This design was run with modified .lib files in place of the original ASAP7 PDK's. Gate delays, capacitances and power were changed (see the excerpt below), so these are not the results of the original ASAP7. The PDK's .lef, .gds and wire RC files are unchanged.

$ cat src/rtl/fpga_slave.sv
// ARM-facing slave port: serial read-out of a held FPGA word, plus nibble-assembled ARM writes.
// Optional macro FPGA_SLAVE_PARITY_EN appends an even-parity bit to every read frame.
`timescale 1ns/1ps
module fpga_slave #(
    parameter int SYNC_STAGES = 2,
    parameter int IN_W        = 16
) (
    input  logic            clk,
    input  logic            rst,
    input  logic            sclk,
    input  logic [IN_W-1:0] in_data,
    input  logic            in_enable,
    input  logic [3:0]      from_ARM,
    output logic            to_ARM,
    output logic            out_enable,
    output logic [7:0]      out_data,
    output logic            dirty
);

`ifdef FPGA_SLAVE_PARITY_EN
    localparam int FRAME_W = IN_W + 1;
`else
    localparam int FRAME_W = IN_W;
`endif
    localparam int CNT_W = $clog2(FRAME_W);

    localparam logic [3:0] CMD_WRITE = 4'b0110;
    localparam logic [3:0] CMD_READ  = 4'b0001;

    typedef enum logic [1:0] {IDLE, WR_HI, WR_LO, RD_SHIFT} state_t;

    logic [SYNC_STAGES-1:0]      sclk_sync_q;
    logic                        sclk_prev_q;
    logic [SYNC_STAGES-1:0][3:0] arm_sync_q;

    state_t             state_q,      state_d;
    logic [IN_W-1:0]    hold_q,       hold_d;
    logic [FRAME_W-2:0] shift_q,      shift_d;
    logic [CNT_W-1:0]   cnt_q,        cnt_d;
    logic               to_arm_q,     to_arm_d;
    logic [3:0]         hi_q,         hi_d;
    logic [7:0]         out_data_q,   out_data_d;
    logic               out_enable_q, out_enable_d;
    logic               dirty_q,      dirty_d;
    logic               reload_q,     reload_d;

    logic               sclk_s;
    logic               rise;
    logic               fall;
    logic [3:0]         nibble;
    logic [FRAME_W-1:0] frame_load;

    assign sclk_s = sclk_sync_q[SYNC_STAGES-1];
    assign rise   = sclk_s & ~sclk_prev_q;
    assign fall   = ~sclk_s & sclk_prev_q;
    assign nibble = arm_sync_q[SYNC_STAGES-1];

`ifdef FPGA_SLAVE_PARITY_EN
    assign frame_load = {hold_q, ^hold_q};
`else
    assign frame_load = hold_q;
`endif

    // NOTE: state registers use non-blocking assignments so every flop samples pre-edge values.
    always_ff @(posedge clk) begin
        if (rst) begin
            sclk_sync_q  <= '0;
            sclk_prev_q  <= 1'b0;
            arm_sync_q   <= '0;
            state_q      <= IDLE;
            hold_q       <= '0;
            shift_q      <= '0;
            cnt_q        <= '0;
            to_arm_q     <= 1'b0;
            hi_q         <= '0;
            out_data_q   <= '0;
            out_enable_q <= 1'b0;
            dirty_q      <= 1'b0;
            reload_q     <= 1'b0;
        end else begin
            sclk_sync_q  <= {sclk_sync_q[SYNC_STAGES-2:0], sclk};
            sclk_prev_q  <= sclk_s;
            arm_sync_q   <= {arm_sync_q[SYNC_STAGES-2:0], from_ARM};
            state_q      <= state_d;
            hold_q       <= hold_d;
            shift_q      <= shift_d;
            cnt_q        <= cnt_d;
            to_arm_q     <= to_arm_d;
            hi_q         <= hi_d;
            out_data_q   <= out_data_d;
            out_enable_q <= out_enable_d;
            dirty_q      <= dirty_d;
            reload_q     <= reload_d;
        end
    end

    // NOTE: every signal gets a default first, so no path through the case can infer a latch.
    always_comb begin
        state_d      = state_q;
        hold_d       = hold_q;
        shift_d      = shift_q;
        cnt_d        = cnt_q;
        to_arm_d     = to_arm_q;
        hi_d         = hi_q;
        out_data_d   = out_data_q;
        out_enable_d = 1'b0;
        dirty_d      = dirty_q;
        reload_d     = reload_q;

        if (in_enable) begin
            hold_d  = in_data;
            dirty_d = 1'b1;
        end

        case (state_q)
            IDLE: begin
                if (rise) begin
                    if (nibble == CMD_WRITE) begin
                        state_d = WR_HI;
                    end else if (nibble == CMD_READ && dirty_q) begin
                        // Frame is built from the pre-load holding value; a same-cycle load marks a reload.
                        shift_d  = frame_load[FRAME_W-2:0];
                        to_arm_d = frame_load[FRAME_W-1];
                        cnt_d    = CNT_W'(FRAME_W - 1);
                        reload_d = in_enable;
                        state_d  = RD_SHIFT;
                    end
                end
            end
            WR_HI: begin
                if (rise) begin
                    hi_d    = nibble;
                    state_d = WR_LO;
                end
            end
            WR_LO: begin
                if (rise) begin
                    out_data_d   = {hi_q, nibble};
                    out_enable_d = 1'b1;
                    state_d      = IDLE;
                end
            end
            RD_SHIFT: begin
                if (in_enable) begin
                    reload_d = 1'b1;
                end
                if (fall) begin
                    if (cnt_q != '0) begin
                        to_arm_d = shift_q[FRAME_W-2];
                        shift_d  = shift_q << 1;
                        cnt_d    = cnt_q - 1'b1;
                    end else begin
                        to_arm_d = 1'b0;
                        dirty_d  = in_enable | reload_q;
                        reload_d = 1'b0;
                        state_d  = IDLE;
                    end
                end
            end
            default: state_d = IDLE;
        endcase
    end

    assign to_ARM     = to_arm_q;
    assign out_enable = out_enable_q;
    assign out_data   = out_data_q;
    assign dirty      = dirty_q;

endmodule

$ cat config.mk
export PLATFORM = asap7
export DESIGN_NAME = fpga_slave
export DESIGN_NICKNAME = d
export VERILOG_FILES = /design/src/rtl/fpga_slave.sv
export SDC_FILE = /design/constraint.sdc
export NUM_CORES = 1
export LEC_CHECK = 0
export ABC_AREA = 1
export BC_NLDM_LIB_FILES = /design/modified/asap7sc7p5t_AO_RVT_FF_nldm_211120.lib /design/modified/asap7sc7p5t_INVBUF_RVT_FF_nldm_220122.lib /design/modified/asap7sc7p5t_OA_RVT_FF_nldm_211120.lib /design/modified/asap7sc7p5t_SIMPLE_RVT_FF_nldm_211120.lib /design/modified/asap7sc7p5t_SEQ_RVT_FF_nldm_220123.lib
export BUFFER_PORTS_ARGS = -buffer_cell BUFx4_ASAP7_75t_R
export CORE_MARGIN = 1
export CORE_UTILIZATION = 58
export CORNER = BC
export CTS_CLUSTER_SIZE = 16
export DETAILED_ROUTE_END_ITERATION = 10
export PLACE_DENSITY = 0.77
export SYNTH_ARGS = -nofsm -noshare
export SYNTH_HDL_FRONTEND = slang
export SYNTH_SLANG_ARGS = --single-unit
$ cat constraint.sdc
# times in ps, capacitances in fF
create_clock -name clk -period 270 [get_ports clk]
set_input_delay 54 -clock clk [delete_from_list [all_inputs] [get_ports clk]]
set_output_delay 54 -clock clk [all_outputs]
set_load 1 [all_outputs]
$ cat asap7_excerpts/config.mk
# From asap7/config.mk (excerpt)
# A value set with ?= is a default, which the design's own settings replace.
export DONT_USE_CELLS          = *x1p*_ASAP7* *xp*_ASAP7*
export DONT_USE_CELLS          += SDF* ICG*
export PLACE_DENSITY ?= 0.60
export MIN_ROUTING_LAYER       ?= M2
export MIN_CLK_ROUTING_LAYER   ?= M4
export MAX_ROUTING_LAYER       ?= M7
$ cat asap7_excerpts/tech.lef
# From asap7/lef/asap7_tech_1x_201209.lef (excerpt)
LAYER M1
  TYPE ROUTING ;
  DIRECTION VERTICAL ;
  PITCH 0.036 ;
  WIDTH 0.018 ;
END M1
LAYER M2
  TYPE ROUTING ;
  DIRECTION HORIZONTAL ;
  WIDTH 0.018 ;
  PITCH 0.045 0.036 ;
END M2
LAYER M3
  TYPE ROUTING ;
  DIRECTION VERTICAL ;
  PITCH 0.036 ;
  WIDTH 0.018 ;
END M3
LAYER M4
  TYPE ROUTING ;
  DIRECTION HORIZONTAL ;
  PITCH 0.048 ;
  WIDTH 0.024 ;
END M4
LAYER M5
  TYPE ROUTING ;
  DIRECTION VERTICAL ;
  PITCH 0.048 ;
  WIDTH 0.024 ;
END M5
LAYER M6
  TYPE ROUTING ;
  DIRECTION HORIZONTAL ;
  PITCH 0.064 ;
  WIDTH 0.032 ;
END M6
LAYER M7
  TYPE ROUTING ;
  DIRECTION VERTICAL ;
  PITCH 0.064 ;
  WIDTH 0.032 ;
  TYPE ROUTING ;
  DIRECTION VERTICAL ;
END M7
# From asap7/lef/asap7sc7p5t_28_R_1x_220121a.lef (excerpt)
SITE asap7sc7p5t
  CLASS CORE ;
  SIZE 0.054 BY 0.270 ;
END asap7sc7p5t
$ cat asap7_excerpts/setRC.tcl
# From asap7/setRC.tcl (excerpt)
# Resistance in kohm and capacitance in fF, per um of wire. Final timing uses extracted values instead.
set_layer_rc -layer M2 -resistance 4.62311E-02 -capacitance 1.84542E-01
set_layer_rc -layer M3 -resistance 3.63251E-02 -capacitance 1.53955E-01
set_layer_rc -layer M4 -resistance 2.03083E-02 -capacitance 1.89434E-01
set_layer_rc -layer M5 -resistance 1.93005E-02 -capacitance 1.71593E-01
set_layer_rc -layer M6 -resistance 1.18619E-02 -capacitance 1.76146E-01
set_layer_rc -layer M7 -resistance 1.25311E-02 -capacitance 1.47030E-01
set_wire_rc -signal -resistance 3.23151E-02 -capacitance 1.73323E-01
set_wire_rc -clock -resistance 5.13971E-02 -capacitance 1.44549E-01
$ cat asap7_excerpts/modified/cells.lib
/* modified .lib: these are not the original PDK's values */
/* An excerpt, not the whole library; the values are the modified ones that the flow read. It holds,
   for a selection of cell families, the type with the most instances after synthesis (run 1). Some
   cells of the worst setup path after synthesis (run 1) are included. Delay tables are given for
   some arcs of that path, cut to the rows and columns near its slews and loads. Further tables are
   examples, with their first few index points only. Units and nominal conditions, the same in each
   file, are given once. Other cells, attributes and tables are omitted. */
/* /design/modified/asap7sc7p5t_AO_RVT_FF_nldm_211120.lib (modified) */
library (asap7sc7p5t_AO_RVT_FF_nldm_211120) {
  delay_model : table_lookup;
  capacitive_load_unit (1,ff);
  leakage_power_unit : "1pW";
  time_unit : "1ps";
  voltage_unit : "1V";
  nom_voltage : 0.77;
  lu_table_template (delay_template_7x7_x1) {
    variable_1 : input_net_transition;
    variable_2 : total_output_net_capacitance;
  }
  power_lut_template (power_template_7x7_x1) {
    variable_1 : input_transition_time;
    variable_2 : total_output_net_capacitance;
  }
  cell (AO31x2_ASAP7_75t_R) {
    area : 0.23328;
    pin (Y) {
      direction : output;
      function : "(A1 * A2 * A3) + (B)";
      max_capacitance : 92.16;
      timing () {
        related_pin : "A2";
        timing_sense : positive_unate;
        timing_type : combinational;
        cell_fall (delay_template_7x7_x1) {
          index_1 ("40, 80");
          index_2 ("1.44, 2.88");
          values ( \
            "17.2771, 19.2315", \
            "21.0178, 23.0852" \
          );
        }
      }
    }
    pin (A1) {
      direction : input;
      capacitance : 1.55813;
      rise_capacitance : 1.5375;
      fall_capacitance : 1.55813;
    }
    pin (A2) {
      direction : input;
      capacitance : 1.45866;
      rise_capacitance : 1.45866;
      fall_capacitance : 1.4566;
    }
    pin (A3) {
      direction : input;
      capacitance : 1.44598;
      rise_capacitance : 1.44598;
      fall_capacitance : 1.444;
    }
    pin (B) {
      direction : input;
      capacitance : 1.25492;
      rise_capacitance : 1.25492;
      fall_capacitance : 1.25407;
    }
  }
  cell (AOI21x1_ASAP7_75t_R) {
    area : 0.11664;
    leakage_power () {
      value : 108.262;
    }
    pin (Y) {
      direction : output;
      function : "(!A1 * !B) + (!A2 * !B)";
      max_capacitance : 23.04;
      timing () {
        related_pin : "A1";
        timing_sense : negative_unate;
        timing_type : combinational;
        cell_rise (delay_template_7x7_x1) {
          index_1 ("5, 10");
          index_2 ("0.36, 0.72");
          values ( \
            "5.07292, 5.95371", \
            "5.8721, 6.85127" \
          );
        }
      }
      internal_power () {
        related_pin : "B";
        when : "(!A1 * !A2)";
        rise_power (power_template_7x7_x1) {
          index_1 ("5, 10, 20");
          index_2 ("0.36, 0.72, 1.44");
          values ( \
            "0.266336, 0.270257, 0.274333", \
            "0.261854, 0.264029, 0.267867", \
            "0.265335, 0.266113, 0.267509" \
          );
        }
      }
    }
    pin (A1) {
      direction : input;
      capacitance : 1.56214;
      rise_capacitance : 1.54133;
      fall_capacitance : 1.56214;
    }
    pin (A2) {
      direction : input;
      capacitance : 1.37311;
      rise_capacitance : 1.37194;
      fall_capacitance : 1.37311;
    }
    pin (B) {
      direction : input;
      capacitance : 1.56444;
      rise_capacitance : 1.56444;
      fall_capacitance : 1.5613;
    }
  }
}
/* /design/modified/asap7sc7p5t_INVBUF_RVT_FF_nldm_220122.lib (modified) */
library (asap7sc7p5t_INVBUF_RVT_FF_nldm_211120) {
  lu_table_template (delay_template_7x7_x1) {
    variable_1 : input_net_transition;
    variable_2 : total_output_net_capacitance;
  }
  cell (BUFx2_ASAP7_75t_R) {
    area : 0.0729;
    leakage_power () {
      value : 84.3692;
    }
    pin (Y) {
      direction : output;
      function : "A";
      max_capacitance : 92.16;
    }
    pin (A) {
      direction : input;
      capacitance : 0.623205;
      rise_capacitance : 0.623205;
      fall_capacitance : 0.622842;
    }
  }
  cell (BUFx3_ASAP7_75t_R) {
    area : 0.08748;
    pin (Y) {
      direction : output;
      function : "A";
      max_capacitance : 92.16;
      timing () {
        related_pin : "A";
        timing_sense : positive_unate;
        timing_type : combinational;
        cell_rise (delay_template_7x7_x1) {
          index_1 ("10, 20, 40");
          index_2 ("5.76, 11.52");
          values ( \
            "27.0265, 35.1464", \
            "31.2034, 39.2575", \
            "36.8126, 45.0079" \
          );
        }
        cell_fall (delay_template_7x7_x1) {
          index_1 ("20, 40, 80");
          index_2 ("11.52, 23.04");
          values ( \
            "39.7929, 53.6892", \
            "47.3316, 61.2939", \
            "57.8603, 71.93" \
          );
        }
      }
    }
    pin (A) {
      direction : input;
      capacitance : 0.748994;
      rise_capacitance : 0.748835;
      fall_capacitance : 0.748994;
    }
  }
  cell (INVx1_ASAP7_75t_R) {
    area : 0.04374;
    leakage_power () {
      value : 43.3795;
    }
    pin (Y) {
      direction : output;
      function : "!A";
      max_capacitance : 46.08;
      timing () {
        related_pin : "A";
        timing_sense : negative_unate;
        timing_type : combinational;
        cell_rise (delay_template_7x7_x1) {
          index_1 ("5, 10, 20");
          index_2 ("0.72, 1.44");
          values ( \
            "7.10432, 9.80565", \
            "9.12604, 12.1059", \
            "11.9871, 15.9453" \
          );
        }
      }
    }
    pin (A) {
      direction : input;
      capacitance : 0.799948;
      rise_capacitance : 0.799903;
      fall_capacitance : 0.799948;
    }
  }
}
/* /design/modified/asap7sc7p5t_OA_RVT_FF_nldm_211120.lib (modified) */
library (asap7sc7p5t_OA_RVT_FF_nldm_211120) {
  lu_table_template (delay_template_7x7_x1) {
    variable_1 : input_net_transition;
    variable_2 : total_output_net_capacitance;
  }
  cell (OA211x2_ASAP7_75t_R) {
    area : 0.11664;
    leakage_power () {
      value : 128.548;
    }
    pin (Y) {
      direction : output;
      function : "(A1 * B * C) + (A2 * B * C)";
      max_capacitance : 92.16;
      timing () {
        related_pin : "A1";
        timing_sense : positive_unate;
        timing_type : combinational;
        cell_rise (delay_template_7x7_x1) {
          index_1 ("5, 10");
          index_2 ("1.44, 2.88");
          values ( \
            "24.7795, 28.4717", \
            "26.5967, 30.1664" \
          );
        }
      }
    }
    pin (A1) {
      direction : input;
      capacitance : 0.622341;
      rise_capacitance : 0.617135;
      fall_capacitance : 0.622341;
    }
    pin (A2) {
      direction : input;
      capacitance : 0.655982;
      rise_capacitance : 0.655577;
      fall_capacitance : 0.655982;
    }
    pin (B) {
      direction : input;
      capacitance : 0.50257;
      rise_capacitance : 0.50257;
      fall_capacitance : 0.494835;
    }
    pin (C) {
      direction : input;
      capacitance : 0.51435;
      rise_capacitance : 0.51435;
      fall_capacitance : 0.505013;
    }
  }
}
/* /design/modified/asap7sc7p5t_SIMPLE_RVT_FF_nldm_211120.lib (modified) */
library (asap7sc7p5t_SIMPLE_RVT_FF_nldm_250407) {
  lu_table_template (delay_template_7x7) {
    variable_1 : input_net_transition;
    variable_2 : total_output_net_capacitance;
  }
  power_lut_template (power_template_7x7) {
    variable_1 : input_transition_time;
    variable_2 : total_output_net_capacitance;
  }
  cell (AND2x2_ASAP7_75t_R) {
    area : 0.08748;
    cell_leakage_power : 120.634;
    leakage_power () {
      value : 120.634;
    }
    pin (Y) {
      direction : output;
      function : "(A * B)";
      max_capacitance : 92.16;
    }
    pin (A) {
      direction : input;
      capacitance : 0.593803;
      rise_capacitance : 0.593803;
      fall_capacitance : 0.581948;
    }
    pin (B) {
      direction : input;
      capacitance : 0.605862;
      rise_capacitance : 0.604946;
      fall_capacitance : 0.605862;
    }
  }
  cell (AND4x1_ASAP7_75t_R) {
    area : 0.10206;
    pin (Y) {
      direction : output;
      function : "(A * B * C * D)";
      max_capacitance : 46.08;
      timing () {
        related_pin : "B";
        timing_sense : positive_unate;
        timing_type : combinational;
        cell_rise (delay_template_7x7) {
          index_1 ("40, 80");
          index_2 ("0.72, 1.44");
          values ( \
            "31.8461, 35.4309", \
            "37.461, 41.1246" \
          );
        }
      }
    }
    pin (A) {
      direction : input;
      capacitance : 0.69047;
      rise_capacitance : 0.689207;
      fall_capacitance : 0.69047;
    }
    pin (B) {
      direction : input;
      capacitance : 0.644552;
      rise_capacitance : 0.644552;
      fall_capacitance : 0.633482;
    }
    pin (C) {
      direction : input;
      capacitance : 0.642717;
      rise_capacitance : 0.642717;
      fall_capacitance : 0.630664;
    }
    pin (D) {
      direction : input;
      capacitance : 0.661559;
      rise_capacitance : 0.661559;
      fall_capacitance : 0.64874;
    }
  }
  cell (NAND2x1_ASAP7_75t_R) {
    area : 0.08748;
    cell_leakage_power : 88.3576;
    leakage_power () {
      value : 88.3576;
    }
    pin (Y) {
      direction : output;
      function : "(!A) + (!B)";
      max_capacitance : 46.08;
      internal_power () {
        related_pin : "B";
        rise_power (power_template_7x7) {
          index_1 ("5, 10");
          index_2 ("0.72, 1.44, 2.88");
          values ( \
            "0.183884, 0.201045, 0.216747", \
            "0.167713, 0.182602, 0.19992" \
          );
        }
      }
    }
    pin (A) {
      direction : input;
      capacitance : 0.927923;
      rise_capacitance : 0.927923;
      fall_capacitance : 0.898967;
    }
    pin (B) {
      direction : input;
      capacitance : 0.929273;
      rise_capacitance : 0.927888;
      fall_capacitance : 0.929273;
    }
  }
  cell (NAND2x2_ASAP7_75t_R) {
    area : 0.1458;
    pin (Y) {
      direction : output;
      function : "(!A) + (!B)";
      max_capacitance : 92.16;
      timing () {
        related_pin : "B";
        timing_sense : negative_unate;
        timing_type : combinational;
        cell_fall (delay_template_7x7) {
          index_1 ("10, 20, 40");
          index_2 ("11.52, 23.04");
          values ( \
            "21.561, 36.2996", \
            "25.4247, 40.1988", \
            "32.2031, 47.9831" \
          );
        }
      }
    }
    pin (A) {
      direction : input;
      capacitance : 1.80522;
      rise_capacitance : 1.80522;
      fall_capacitance : 1.75112;
    }
    pin (B) {
      direction : input;
      capacitance : 1.91071;
      rise_capacitance : 1.90744;
      fall_capacitance : 1.91071;
    }
  }
  cell (NOR2x1_ASAP7_75t_R) {
    area : 0.08748;
    cell_leakage_power : 38.992;
    leakage_power () {
      value : 38.992;
    }
    pin (Y) {
      direction : output;
      function : "(!A * !B)";
      max_capacitance : 46.08;
      timing () {
        related_pin : "A";
        timing_sense : negative_unate;
        timing_type : combinational;
        cell_rise (delay_template_7x7) {
          index_1 ("5, 10, 20");
          index_2 ("0.72, 1.44");
          values ( \
            "9.47291, 12.1103", \
            "11.1745, 13.896", \
            "13.3666, 16.6115" \
          );
        }
      }
    }
    pin (A) {
      direction : input;
      capacitance : 1.30733;
      rise_capacitance : 1.2633;
      fall_capacitance : 1.30733;
    }
    pin (B) {
      direction : input;
      capacitance : 1.32503;
      rise_capacitance : 1.32503;
      fall_capacitance : 1.32268;
    }
  }
}
/* /design/modified/asap7sc7p5t_SEQ_RVT_FF_nldm_220123.lib (modified) */
library (asap7sc7p5t_SEQ_RVT_FF_nldm_220123) {
  lu_table_template (delay_template_7x7) {
    variable_1 : input_net_transition;
    variable_2 : total_output_net_capacitance;
  }
  power_lut_template (passive_power_template_7x1) {
    variable_1 : input_transition_time;
  }
  cell (DFFHQNx1_ASAP7_75t_R) {
    area : 0.2916;
    leakage_power () {
      value : 192.893;
    }
    pin (QN) {
      direction : output;
      function : "IQN";
      max_capacitance : 46.08;
      timing () {
        related_pin : "CLK";
        timing_sense : non_unate;
        timing_type : rising_edge;
        cell_rise (delay_template_7x7) {
          index_1 ("5, 10");
          index_2 ("1.44, 2.88, 5.76");
          values ( \
            "50.4372, 57.8447, 70.2433", \
            "52.5222, 59.9382, 72.3646" \
          );
        }
      }
    }
    pin (CLK) {
      direction : input;
      capacitance : 0.51157;
      rise_capacitance : 0.5071;
      fall_capacitance : 0.51157;
      internal_power () {
        when : "(!D * !QN)";
        fall_power (passive_power_template_7x1) {
          index_1 ("5, 10");
          values ( \
            "0.817531, 0.810932" \
          );
        }
      }
    }
    pin (D) {
      direction : input;
      capacitance : 0.608923;
      rise_capacitance : 0.608923;
      fall_capacitance : 0.606871;
    }
    ff (IQN,IQNN) {
      clocked_on : "CLK";
      next_state : "!D";
    }
  }
}
Results with the modified .lib:
# Yosys cells after proc, flatten, opt, wreduce, memory -nomap -nowiden
# Index checks and enable logic that the tools add are counted.
[totals] reg_bits=64 in_bits=24 output_inout_bits=11 wordCells=84
[classes] addsub=1 n_eq_ne=14 n_mux=38 bitwise_logic=6 n_reduce_logical=11
[op_table] cell="15-bit two-way mux" count=5
[op_table] cell="15-bit case mux with 2 select lines" count=1
[op_table] cell="4-bit two-way mux" count=5
[op_table] cell="1-bit two-way mux" count=16
[op_table] cell="2-bit != test (second input constant)" count=8
[op_table] cell="2-bit two-way mux" count=7
[op_table] cell="6-bit AND reduction" count=2
[op_table] cell="2-bit case mux with 4 select lines" count=1
[op_table] cell="4-bit case mux with 2 select lines" count=1
[op_table] cell="5-bit AND reduction" count=1
[op_table] cell="2-bit == test (second input constant)" count=2
[op_table] cell="4-bit by 1-bit == test with 1-bit output (second input constant)" count=1
[op_table] cell="4-bit by 3-bit == test with 1-bit output (second input constant)" count=1
[op_table] cell="1-bit case mux with 2 select lines" count=2
[op_table] cell="2-bit AND reduction" count=2
[op_table] cell="4-bit AND reduction" count=1
[op_table] cell="4-bit nonzero test" count=1
[op_table] cell="4-bit by 1-bit subtractor with 4-bit output (second input constant)" count=1
[op_table] cell="3-bit != test (second input constant)" count=1
[op_table] cell="1-bit NOT" count=3
[op_table] cell="1-bit bitwise AND" count=2
[op_table] cell="2-bit by 1-bit == test with 1-bit output (second input constant)" count=1
[op_table] cell="2-bit zero test" count=1
[op_table] cell="2-bit nonzero test" count=1
[op_table] cell="other kinds (3)" count=3

# Depth between registers and ports, before layout
# Gate-level depths: netlist (run 1).
[logic_depth] word_depth=6 ltp_mapped=8 depth_no_buf=6

# Worst setup path before layout (run 1)
# OpenSTA, ideal clock, no wires.
[synth_path] path_kind="reg-to-reg" startpoint="register cnt_q[0]" endpoint="register shift_q[10]" setup_ps=18.3 arrival_time_ps=236.6 required_time_ps=251.7 slack_ps=15.0 path_stages_with_launch=7 path_buffers=2 synth_period_minus_slack_ps=255.0 path_cell_list="DFFHQNx1 > AND4x1 > BUFx3 > NAND2x2 > BUFx3 > AO31x2 > AOI21x1"
[synth_between] elab_chain_cells=3
[synth_lines] item="start: declaration" line="39" rtl="logic [CNT_W-1:0] cnt_q, cnt_d;"
[synth_lines] item="start signal: assignment" line="87" rtl="cnt_q <= cnt_d;"
[synth_lines] item="4-bit nonzero test" line="148" rtl="if (cnt_q != '0) begin"
[synth_lines] item="2-bit != test (no source line)"
[synth_lines] item="6-bit AND reduction (no source line)"
[synth_lines] item="end signal: assignment" line="86" rtl="shift_q <= shift_d;"
[synth_lines] item="end: declaration" line="38" rtl="logic [FRAME_W-2:0] shift_q, shift_d;"
# No other way between the ends.
# A chain may end at the register's enable or synchronous reset.

# Worst setup path after layout (run 1)
[layout_path] startpoint="register sclk_prev_q" endpoint="register shift_q[9]"
[layout_between] elab_chain_cells=4 elab_cells_between_ends=6 classes_between="eq/ne (2); bitwise (3); reduce/logical (1)"
[layout_lines] item="start: declaration" line="33" rtl="logic sclk_prev_q;"
[layout_lines] item="start signal: assignment" line="82" rtl="sclk_prev_q <= sclk_s;"
[layout_lines] item="1-bit NOT" line="54" rtl="assign rise = sclk_s & ~sclk_prev_q;"
[layout_lines] item="1-bit bitwise AND" line="54"
[layout_lines] item="2-bit != test (no source line)"
[layout_lines] item="6-bit AND reduction (no source line) *"
# Mark *: on every way between the ends. The rest lies on a longest branch, timed or not.

# Use of the excerpt's cells after synthesis (run 1)
[synth_cells_by_type] cell_type="DFFHQNx1" count=64 area_um2=18.662
[synth_cells_by_type] cell_type="NAND2x1" count=44 area_um2=3.849
[synth_cells_by_type] cell_type="AOI21x1" count=42 area_um2=4.899
[synth_cells_by_type] cell_type="INVx1" count=27 area_um2=1.181
[synth_cells_by_type] cell_type="AO31x2" count=18 area_um2=4.199
[synth_cells_by_type] cell_type="NOR2x1" count=16 area_um2=1.400
[synth_cells_by_type] cell_type="OA211x2" count=15 area_um2=1.750
[synth_cells_by_type] cell_type="BUFx2" count=15 area_um2=1.094
[synth_cells_by_type] cell_type="AND2x2" count=9 area_um2=0.787
[synth_cells_by_type] cell_type="BUFx3" count=5 area_um2=0.437
[synth_cells_by_type] cell_type="NAND2x2" count=2 area_um2=0.292
[synth_cells_by_type] cell_type="AND4x1" count=1 area_um2=0.102
[synth_cells_by_type] cell_type="types not in the excerpt (14)" count=74 area_um2=7.713
[synth_cells_by_type] cell_type="total" count=332 area_um2=46.364

# Slew, load and delay along the worst setup path after synthesis (run 1)
# OpenSTA, ideal clock, no wires.
[synth_path_start] path_kind="reg-to-reg" launch_clock_arrival_ps=0.0
[synth_arcs] cell_type="DFFHQNx1" pins="CLK->QN" edges="rise->rise" in_slew_ps=0.0 fanout=6 load_cap_fF=4.95 cell_delay_ps=64.6
[synth_arcs] cell_type="AND4x1" pins="B->Y" edges="rise->rise" in_slew_ps=50.9 fanout=1 load_cap_fF=0.75 cell_delay_ps=33.5
[synth_arcs] cell_type="BUFx3" pins="A->Y" edges="rise->rise" in_slew_ps=13.7 fanout=8 load_cap_fF=8.22 cell_delay_ps=32.1
[synth_arcs] cell_type="NAND2x2" pins="B->Y" edges="rise->fall" in_slew_ps=29.9 fanout=9 load_cap_fF=12.40 cell_delay_ps=30.0
[synth_arcs] cell_type="BUFx3" pins="A->Y" edges="fall->fall" in_slew_ps=46.7 fanout=10 load_cap_fF=14.57 cell_delay_ps=52.8
[synth_arcs] cell_type="AO31x2" pins="A2->Y" edges="fall->fall" in_slew_ps=42.4 fanout=1 load_cap_fF=1.56 cell_delay_ps=17.7
[synth_arcs] cell_type="AOI21x1" pins="A1->Y" edges="fall->rise" in_slew_ps=6.9 fanout=1 load_cap_fF=0.61 cell_delay_ps=6.0
[synth_capture] arrival_time_ps=236.6 required_time_ps=251.7 slack_ps=15.0

Results with the modified .lib:
==> key figures, run 1 <==
Run status
  – Status: complete, no violations

Cells and area
  – Commonest non-fill, non-tap cell in the layout: DFFHQNx1
  – Antenna diodes: 0
  – Final #Nets: ~410
  – Layout area overhead: 15.4%
  – Share of layout cells above drive strength 1: a little over a third
  – Final cell count without fillers: 450
  – Most frequent cells in the layout: DFFHQNx1 (64), NAND2x1 (44), AOI21x1 (42)

CTS
  – Clock sinks: 64
  – Clock buffer depth: 2
  – CTS tree: built
  – # H-tree levels: 3
  – Root Driver: BUFx2
  – Resized Gates After CTS: 0
  – Clock transition at the registers of the reported paths: 46 ps
  – CTS Buf Count: 9
  – Worst skew pair latency: between 70 and 80 ps

Power
  – Pwr dens: around 13,000 nW/µm²
  – Maximum vdd drop: roughly 3900 µV
  – Leak Pwr: approximately 40 nW

Synthesis
  – Top post-synthesis cells by area: DFFHQNx1 (40%), AOI21x1 (11%), AO31x2 (9.1%)
  – Yosys warns: 1
  – Mapped Nets: between 300 and 400
  – Sequential element share of the synthesized area: between 40% and 50%
  – Largest area contributor in the netlist: DFFHQNx1
  – Mean Syn Cell Area: ~0.14 µm²
  – Post-synth top area share: 40.3%
  – Cell Area, Synth: between 40 and 50 µm²
  – Synthesized flop and latch total: 64
  – Cells after Synth: 332
  – Netlist cell types: 26

STA
  – Fin crit period: roughly 260 ps
  – RSZ-0062 raised after global routing: false
  – Final critical-path share of the clock period: around 96%
  – Total negative slack: 0 ps
  – Clk_skew: between 6 and 7 ps
  – Max Clk Rate: a little under 4000 MHz
  – Fin. max-slew vios: 0
  – Slew margin rel.: between 50% and 60%
  – Final Hold Vio Count: 0
  – Slew at the pin closest to its max-slew limit: ~130 ps
  – Finish-stage setup viols: 0

Route
  – Final ANT Viol Nets: 0
  – Final WL: around 760 µm
  – Vias: about 3,000
  – Drt first-iter violations: 75
  – Router iterations before antenna repair: 3
  – Drt drc: 0
  – Routed length per instance: approximately 1.7 µm
  – Vias per inst: around 6.5

Min path
  – Hold endpoint: frame_load[5]
  – Hold Crit Depth: 2
  – HP Class: in2reg
  – Min-delay src: in_data[5]

Critical path
  – Crit end category: flop
  – Worst EP arrival: around 320 ps
  – Largest stage delay on the critical path: approximately 65 ps
  – Critical Path Fanout Max: 19
  – Worst setup SP type: flop
  – Worst EP required: roughly 330 ps
  – Reg2reg start: sclk_prev_q
  – Critical path class: reg2reg
  – Worst path cell trace: INVx1 > NOR2x1 > AOI22x1 > INVx3 > AO31x2 > AOI21x1
  – Worst reg2reg setup slack: ~11 ps
  – R2r worst-path depth: 6
  – Worst path slowest cell: DFFHQNx1
  – FF-to-FF End: shift_q[9]

Flow run
  – Max cap viols: 0

Global route
  – First-pass GRT wire length: ~1300 µm
  – Total Routing Usage GR: 8.40%
  – Grt total ovfl: 0
  – Vias in the first global route: ~2,900
  – Largest net degree at the start of global routing: 43

Placement
  – Post-DP HPWL: around 540 µm
  – Dpl cells: around 430
  – Gpl congestion: approximately 0.52
  – PortBufs: 34

Die
  – Die ar.: ~120 µm²
  – Row cnt: 32
  – Ports: 35
  – Starting density of the core: 60.2%
  – Die X: 10.9 µm
  – Die H: around 11 µm
  – Placeable core region: 77.0 µm²
==> how the worst max path moves through the flow <==
stage	from	endpoint	slack [ps]	cells after the start
3_5_place_dp	state_q[0]	shift_q[10]	4	4
2_1_floorplan	cnt_q[0]	shift_q[10]	15	6
4_1_cts	sclk_prev_q	shift_q[1]	14	6
3_3_place_gp	state_q[0]	shift_q[12]	9	4
6_report	sclk_prev_q	shift_q[9]	11	6
5_1_grt	sclk_prev_q	shift_q[9]	4	6
==> routing by layer <==
layer | up-vias | wire, µm | share of wire [%] | track usage, %
M7 | - | 0 | 0 | 0
M1 | 1224 | - | - | -
M5 | 0 | 17 | 2.2 | 2.31
M6 | 0 | 0 | 0 | 0
M2 | 1564 | 322 | 42 | 19.6
M4 | 25 | 59 | 7.8 | 3.79
M3 | 116 | 361 | 48 | 15.5
==> metrics by stage <==
stage	setup WS, ps	cell area, µm²	utilization (%)	hold slack [ps]	power [mW]
finish	10.9	53.5	69.5	7.01	0.710
detailed placement	4.37	51.6	67.0	47.1	0.508
CTS	13.7	53.5	69.4	2.71	0.713
global placement	9.24	51.6	67.0	46.6	0.508
global route	3.57	53.5	69.5	1.92	0.728
floorplan	15.0	46.4	-	46.0	0.490
==> synthesized netlist by cell type (all sizes together) <==
master,n
AO31,18
DFFHQN,64
OA211,15
AND4,1
AO221,1
OA21,7
NAND2,46
OAI21,14
NOR2,17
AOI211,4
AND2,9
INV,32
AOI21,42
AND3,3
AOI22,1
BUF,23
AO21,33
NAND3,2
==> sequential cells by signal, summed over array words and instances (netlist names) <==
register / count
arm_sync_q: 4
cnt_q: 4
dirty: 1
frame_load: 16
hi_q: 4
nibble: 4
out_data: 8
out_enable: 1
reload_q: 1
sclk_prev_q: 1
sclk_sync_q: 2
shift_q: 15
state_q: 2
to_ARM: 1
==> final cells by class <==
type / count / area [µm²]
Fill cell: 385 / 23.5
Clock inverter: 7 / 0.612
Timing Repair Buffer: 61 / 5.96
Clock buffer: 9 / 0.656
Sequential cell: 64 / 18.7
Inverter: 32 / 1.52
Multi-Input combinational cell: 213 / 24.2
Tap cell: 64 / 1.87
==> critical path, delay by kind of cell, from the launching register on <==
family | cells | cell delay, ps
buffers and inverters | 2 | 75
flip-flops | 1 | 65
AO/OA/AOI/OAI | 3 | 53
AND/OR/NAND/NOR | 1 | 39
==> where the power goes <==
| part | internal [mW] | total [mW] | switching (mW) |
|---|---|---|---|
| Combinational | 0.0362 | 0.0783 | 0.0420 |
| Sequential | 0.410 | 0.418 | 0.00838 |
| Clock | 0.0573 | 0.214 | 0.156 |
==> cell families (layout without fill, tap and decap cells) <==
family,Yosys count,in the layout,synth area share (%)
AOI/OAI and AO/OA,135,135,36.9
and+or+nand+nor,78,78,15.4
DFF,64,64,40.3
buffers and inverters,55,109,7.45
==> timing repair <==
action	CTS	global route
setup endpoints to repair	17	0
endpoints found under the hold margin	6	1
setup buffers	1	0
hold buffers	6	1
Note: power is estimated with default switching activity, not from simulation.
==> run 2, diff against run 1 <==
--- a/config.mk
+++ b/config.mk
@@ -5,7 +5,7 @@
 export SDC_FILE = /design/constraint.sdc
 export NUM_CORES = 1
 export LEC_CHECK = 0
-export ABC_AREA = 1
+export ABC_AREA = 0
 export BC_NLDM_LIB_FILES = /design/modified/asap7sc7p5t_AO_RVT_FF_nldm_211120.lib /design/modified/asap7sc7p5t_INVBUF_RVT_FF_nldm_220122.lib /design/modified/asap7sc7p5t_OA_RVT_FF_nldm_211120.lib /design/modified/asap7sc7p5t_SIMPLE_RVT_FF_nldm_211120.lib /design/modified/asap7sc7p5t_SEQ_RVT_FF_nldm_220123.lib
 export BUFFER_PORTS_ARGS = -buffer_cell BUFx4_ASAP7_75t_R
 export CORE_MARGIN = 1
Results with the modified .lib:
==> run 2 against run 1 <==
Against the previous run: via count increased by 1.3%; core utilization up 0.42 points; power fell by 2.7%; count of clock-buffer cells in the layout rose by 4; cell count shrank 1.8%; critical endpoint is now cnt_q[3].
==> key figures, run 2 <==
STA
  – Total negative slack: 0 ps (unchanged)
  – Max Clk Rate: 3800 MHz (-1.6%)
  – Setup WS post-layout: 6.72 ps (-4.20 ps)
  – Final critical-path share of the clock period: 97.5% (+1.6 points)
  – Fin crit period: 263 ps (+4.20 ps)
  – Final Hold Vio Count: 0 (unchanged)
  – Fin. max-slew vios: 0 (unchanged)
  – Finish-stage setup viols: 0 (unchanged)
  – RSZ-0062 raised after global routing: false
  – Slew at the pin closest to its max-slew limit: 86.6 ps (-41.6 ps)
  – Clk_skew: 5.87 ps (-1.13 ps)
  – Slew margin rel.: 72.9% (+13 points)

Cells and area
  – Final #Nets: 399 (-1.5%)
  – Most frequent cells in the layout: DFFHQNx1 (64), OA211x2 (57), NAND2x1 (46)
  – Share of layout cells above drive strength 1: 41.8% (+6.9 points)
  – Post-route core utilization: 69.9% (+0.42 points)
  – Layout area overhead: 17.0%
  – Antenna diodes: 0 (unchanged)
  – Commonest non-fill, non-tap cell in the layout: DFFHQNx1
  – Max reg flops: 16 (unchanged)

Critical path
  – Worst setup SP type: flop
  – Worst path slowest cell: DFFHQNx1
  – Largest stage delay on the critical path: 66 ps (about the same)
  – Critical path class: reg2reg
  – Worst EP arrival: 324 ps (+5 ps)
  – Worst EP required: 331 ps (about the same)
  – Critical Path Fanout Max: 13 (-6)
  – Worst reg2reg setup slack: 7 ps (-4 ps)
  – Worst path cell trace: BUFx3 > NAND2x1 > OR3x1 > BUFx6f > OAI22x1 > OA21x2
  – Crit end category: flop

CTS
  – Clock transition at the registers of the reported paths: 37 ps (-9 ps)
  – # H-tree levels: 3 (unchanged)
  – Clock sinks: 64 (unchanged)
  – Worst skew pair latency: 74 ps (-4 ps)
  – Clock buffer depth: 2 (unchanged)
  – Root Driver: BUFx2
  – CTS tree: built
  – CTS Buf Count: 9 (unchanged)

Synthesis
  – Netlist cell types: 26 (unchanged)
  – Mapped Nets: 351 (-1.4%)
  – Most common cell in the netlist: DFFHQNx1
  – Sequential element share of the synthesized area: 43.7% (+3.5 points)
  – Mean Syn Cell Area: 0.131 µm² (-6.5%)
  – Cells after Synth: 327 (-1.5%)
  – Async S/R FF share, synth: 0% (unchanged)
  – Yosys warns: 1 (unchanged)
  – Post-synth top cells: DFFHQNx1 (64), OA211x2 (57), NAND2x1 (46)
  – Synthesized flop and latch total: 64 (unchanged)
  – Top post-synthesis cells by area: DFFHQNx1 (44%), OA211x2 (16%), NAND2x1 (9.4%)
  – Ys flop type: DFFHQNx1
  – Cell Area, Synth: 42.7 µm² (-7.9%)
  – Largest area contributor in the netlist: DFFHQNx1
  – Post-synth top area share: 43.7% (+3.5 points)

Route
  – Drt drc: 0 (unchanged)
  – Final WL: 713 µm (-6.2%)
  – Routed length per instance: 1.61 µm (-4.5%)
  – Vias per inst: 6.71 (+3.2%)
  – Final ANT Viol Nets: 0 (unchanged)
  – Drt first-iter violations: 83 (+11%)
  – Vias: 2,968 (+1.3%)
  – Router iterations before antenna repair: 4 (+1)

Die
  – Die X: 10.6 µm (-3.3%)
  – Placeable core region: 71.4 µm² (-7.2%)
  – Die ar.: 112 µm² (-6.5%)
  – Starting density of the core: 59.8% (-0.45 points)
  – Ports: 35 (unchanged)
  – Row cnt: 31 (-3.1%)
  – Die H: 10.6 µm (-3.3%)

Placement
  – Post-DP HPWL: 502 µm (-7.4%)
  – Pre-CTS setup slack: 12.1 ps (+7.69 ps)
  – Gpl congestion: 0.541 (+3.9%)
  – PortBufs: 34 (unchanged)

Global route
  – Largest net degree at the start of global routing: 34 (-21%)
  – First-pass GRT wire length: 1170 µm (-12%)
  – Grt total ovfl: 0 (unchanged)
  – Vias in the first global route: 2,696 (-6.3%)
  – Total Routing Usage GR: 8.24% (-0.16 points)

Power
  – Leak Pwr: 38.7 nW (-2.0%)
  – Maximum vdd drop: 2850 µV (-27%)
  – Pwr dens: 13,800 nW/µm² (+4.3%)

Min path
  – HP Class: in2reg

Flow run
  – Max cap viols: 0 (unchanged)

Run status
  – Status: complete, no violations
-- run 2: cell count changes in the layout (fill, tap and decap cells not counted), moves of 10 or more --
cell and change:
OA211x2 +42, AOI21x1 -39, AO21x1 -25, AO31x2 -18, INVx1 +18, OAI21x1 -12, AO21x2 +10
-- run 2: power by group --
group	switching [mW]	leakage [nW]	internal, mW
sequential	0.00728	13.4	0.408
combinational	0.0288	24.5	0.0330
clock	0.129	0.911	0.0848
-- run 2: metrics by stage --
stage / hold WS (ps) / instance area (µm²) / std cells / power [mW]
after floorplan: 48.3 / 42.7 / 327 / 0.472
after global placement: 48.5 / 48.2 / 421 / 0.490
after detailed placement: 48.9 / 48.2 / 421 / 0.491
after CTS: 0.465 / 49.6 / 437 / 0.691
after global routing: 0.605 / 50.0 / 442 / 0.708
final: 5.15 / 50.0 / 442 / 0.691
-- run 2: worst paths after layout --
kind	end	cells past startpoint	from
max	cnt_q[3]	6	state_q[1]
min	to_ARM	2	rst
max reg2reg	cnt_q[3]	6	state_q[1]
min reg2reg	nibble[3]	1	arm_sync_q[3]
-- run 2: layout make-up --
cell class	instances	area [µm²]
Clock buffer	13	1.15
Clock inverter	3	0.190
Fill cell	360	21.5
Inverter	45	1.97
Multi-Input combinational cell	192	19.8
Sequential cell	64	18.7
Tap cell	62	1.81
Timing Repair Buffer	63	6.40
-- run 2: kinds of logic after synthesis --
logic type / count (synthesis) / synth area share [%]
compound gates: 94 / 25.4
buf+inv: 71 / 9.97
flops: 64 / 43.7
simple gates: 98 / 20.9
-- run 2: worst max-delay path, delay by kind of cell (launching register included) --
kind | cells | cell delay (ps)
buffers and inverters | 2 | 75
DFF | 1 | 66
and+or+nand+nor | 2 | 65
AOI/OAI and AO/OA | 2 | 42
-- run 2: layer usage --
metal / track usage (%) / routed length [µm] / up-vias
M1: - / - / 1215
M5: 3.12 / 26 / 0
M3: 15.8 / 338 / 150
M7: 0 / 0 / -
M4: 3.07 / 58 / 29
M2: 18.3 / 289 / 1574
M6: 0 / 0 / 0
-- run 2: timing repair --
action,CTS,global route
gates resized for setup,0,0
endpoints found under the hold margin,0,5
setup buffers,0,0
hold buffers,0,5
==> run 3, diff against run 2 <==
--- a/config.mk
+++ b/config.mk
@@ -9,11 +9,11 @@
 export BC_NLDM_LIB_FILES = /design/modified/asap7sc7p5t_AO_RVT_FF_nldm_211120.lib /design/modified/asap7sc7p5t_INVBUF_RVT_FF_nldm_220122.lib /design/modified/asap7sc7p5t_OA_RVT_FF_nldm_211120.lib /design/modified/asap7sc7p5t_SIMPLE_RVT_FF_nldm_211120.lib /design/modified/asap7sc7p5t_SEQ_RVT_FF_nldm_220123.lib
 export BUFFER_PORTS_ARGS = -buffer_cell BUFx4_ASAP7_75t_R
 export CORE_MARGIN = 1
-export CORE_UTILIZATION = 58
+export CORE_UTILIZATION = 30
 export CORNER = BC
 export CTS_CLUSTER_SIZE = 16
 export DETAILED_ROUTE_END_ITERATION = 10
-export PLACE_DENSITY = 0.77
+export PLACE_DENSITY = 0.45
 export SYNTH_ARGS = -nofsm -noshare
 export SYNTH_HDL_FRONTEND = slang
 export SYNTH_SLANG_ARGS = --single-unit
Results with the modified .lib:
==> run 3 against run 2 <==
Against the previous run: flip-flop and latch count stayed put; sequential power hardly changed; count of clock-buffer cells in the layout is 1 higher; critical path depth is 1 lower; first-iteration DRC count is 43% higher; via count is 1.3% lower; register-to-register slack hardly changed; largest power group unchanged.
==> key figures, run 3 (same netlist as run 2, synthesis figures left out) <==
Critical path
  – Crit end category: flop
  – Worst EP arrival: 340 ps (+15 ps)
  – Critical Path Fanout Max: 14 (+1)
  – Worst EP required: 346 ps (+15 ps)
  – Worst setup SP type: flop
  – Critical path class: reg2reg

STA
  – Final critical-path share of the clock period: 97.6% (+0.12 points)
  – Finish-stage setup viols: 0 (unchanged)
  – Slew margin rel.: 76.1% (+3.2 points)
  – Final Hold Vio Count: 0 (unchanged)
  – RSZ-0062 raised after global routing: false
  – Clk_skew: 3.76 ps (-2.11 ps)
  – Total negative slack: 0 ps (unchanged)
  – Fin. max-slew vios: 0 (unchanged)
  – Setup WS post-layout: 6.39 ps (-0.328 ps)
  – Fin crit period: 264 ps (+0.328 ps)
  – Slew at the pin closest to its max-slew limit: 76.4 ps (-10.2 ps)
  – Max Clk Rate: 3790 MHz (-0.12%)

Power
  – Net Sw Frac: 22.5% (-1.3 points)
  – Leak Pwr: 39.1 nW (+0.85%)
  – Maximum vdd drop: 3180 µV (+12%)
  – Sw power: 0.167 mW (+0.94%)
  – Comb pwr share: 8.5% (-0.4 points)
  – Clock share of power: 35.4% (+4.5 points)
  – Power Internal: 0.572 mW (+8.7%)
  – Pwr dens: 14,500 nW/µm² (+4.5%)
  – Sequential power share: 56.2% (-3.9 points)

Cells and area
  – Layout area overhead: 19.7%
  – Max reg flops: 16 (unchanged)
  – FF/Latch Area: 18.7 µm² (unchanged)
  – Share of layout cells above drive strength 1: 42.3% (+0.42 points)
  – Final #Nets: 400 (+0.25%)
  – Area of the multi-input gates: 19.8 µm² (about the same)
  – Post-route core utilization: 37.0% (-33 points)
  – Final Cell Area: 51.1 µm² (+2.3%)
  – Commonest non-fill, non-tap cell in the layout: DFFHQNx1
  – Most frequent cells in the layout: DFFHQNx1 (64), OA211x2 (57), NAND2x1 (46)
  – Antenna diodes: 0 (unchanged)
  – Final cell count without fillers: 467 (+5.7%)
  – Number of fill cells: 681 (+89%)

Route
  – Final ANT Viol Nets: 0 (unchanged)
  – WL M2: 376 µm (+30%)
  – Drt drc: 0 (unchanged)
  – M4 WL: 62 µm (+6.9%)
  – Routed length per instance: 1.75 µm (+8.5%)
  – Highest metal used: M5
  – Final WL: 817 µm (+15%)
  – Router iterations before antenna repair: 3 (-1)
  – Drt first-iter violations: 119 (+43%)
  – Vias: 2,930 (-1.3%)
  – M3 WL: 351 µm (+3.8%)
  – Vias per inst: 6.27 (-6.6%)

Min path
  – HP Class: in2reg

CTS
  – Clock sinks: 64 (unchanged)
  – Root Driver: BUFx4
  – CTS tree: built
  – Clock transition at the registers of the reported paths: 24 ps (-13 ps)
  – Clock buffer depth: 2 (unchanged)
  – # H-tree levels: 3 (unchanged)
  – Post-CTS Setup Inserts: 0 (unchanged)
  – Worst skew pair latency: 74 ps (about the same)
  – CTS Buf Count: 9 (unchanged)

Placement
  – Gpl congestion: 0.510 (-5.6%)
  – Post-DP HPWL: 545 µm (+8.6%)
  – Dpl cells: 446 (+5.9%)
  – Pre-CTS setup slack: 8.05 ps (-4.00 ps)
  – Placed Area: 49.0 µm² (+1.5%)
  – PortBufs: 34 (unchanged)

Global route
  – Grt total ovfl: 0 (unchanged)
  – Largest net degree at the start of global routing: 41 (+21%)
  – First-pass GRT wire length: 1310 µm (+12%)
  – Vias in the first global route: 2,732 (+1.3%)
  – Total Routing Usage GR: 5.43% (-2.8 points)

Die
  – Die ar.: 194 µm² (+73%)
  – Die X: 13.9 µm (+32%)
  – Row cnt: 43 (+39%)
  – Die H: 13.9 µm (+32%)
  – Placeable core region: 138 µm² (+93%)
  – Ports: 35 (unchanged)
  – Starting density of the core: 31.0% (-29 points)

Flow run
  – Max cap viols: 0 (unchanged)

Run status
  – Status: complete, no violations
==> run 3: changes by cell type in the layout (fill, tap and decap cells not counted), sizes merged <==
cell	change
BUF	+2
INV	-1
==> run 3: layout make-up <==
class	count	area share, %
clock buffers	14	3.11
clock inverters	2	0.285
inverters	45	3.85
multi-input cells	192	38.7
flip-flops and latches	64	36.5
well taps	86	4.91
repair buffers	64	12.6
==> run 3: stage by stage <==
stage	hold WS [ps]	total power [mW]
3_3_place_gp	49.9	0.492
6_report	10.1	0.738
3_5_place_dp	49.2	0.492
4_1_cts	6.10	0.747
2_1_floorplan	48.3	0.472
5_1_grt	4.36	0.762
==> run 3: power by group through the flow <==
stage | clock, mW | sequential (mW) | combinational, mW
after floorplan | 0 | 0.430 | 0.0422
after global placement | 0 | 0.431 | 0.0614
after detailed placement | 0 | 0.431 | 0.0613
after CTS | 0.269 | 0.415 | 0.0629
after global routing | 0.280 | 0.416 | 0.0659
final | 0.261 | 0.415 | 0.0626
==> run 3: layer usage <==
layer / track usage [%] / up-vias
M7: 0 / -
M6: 0 / 0
M5: 2.59 / 0
M4: 2.20 / 23
M3: 9.17 / 121
M2: 13.0 / 1569
M1: - / 1217
==> run 3: worst max-delay path: stages (launching register included) <==
cell	delay, ps
DFFHQNx1	62
OR2x6	37
OR4x1	55
BUFx3	47
OA211x2	45
AO21x2	16
==> run 3: path summary, 6_finish.rpt <==
path / slack, ps / endpoint / start / cells after the start
worst min register to register: 48 / nibble[0] / arm_sync_q[0] / 1
worst max register to register: 6 / shift_q[6] / state_q[0] / 5
worst min-delay path: 10 / dirty / rst / 2
worst max-delay path: 6 / shift_q[6] / state_q[0] / 5
==> run 3: repair_timing <==
| item | in CTS | in global routing |
|---|---|---|
| hold buffers | 5 | 0 |
| resized for setup | 0 | 1 |
| hold endpoints to repair | 5 | 0 |
| endpoints found under the setup margin | 0 | 2 |
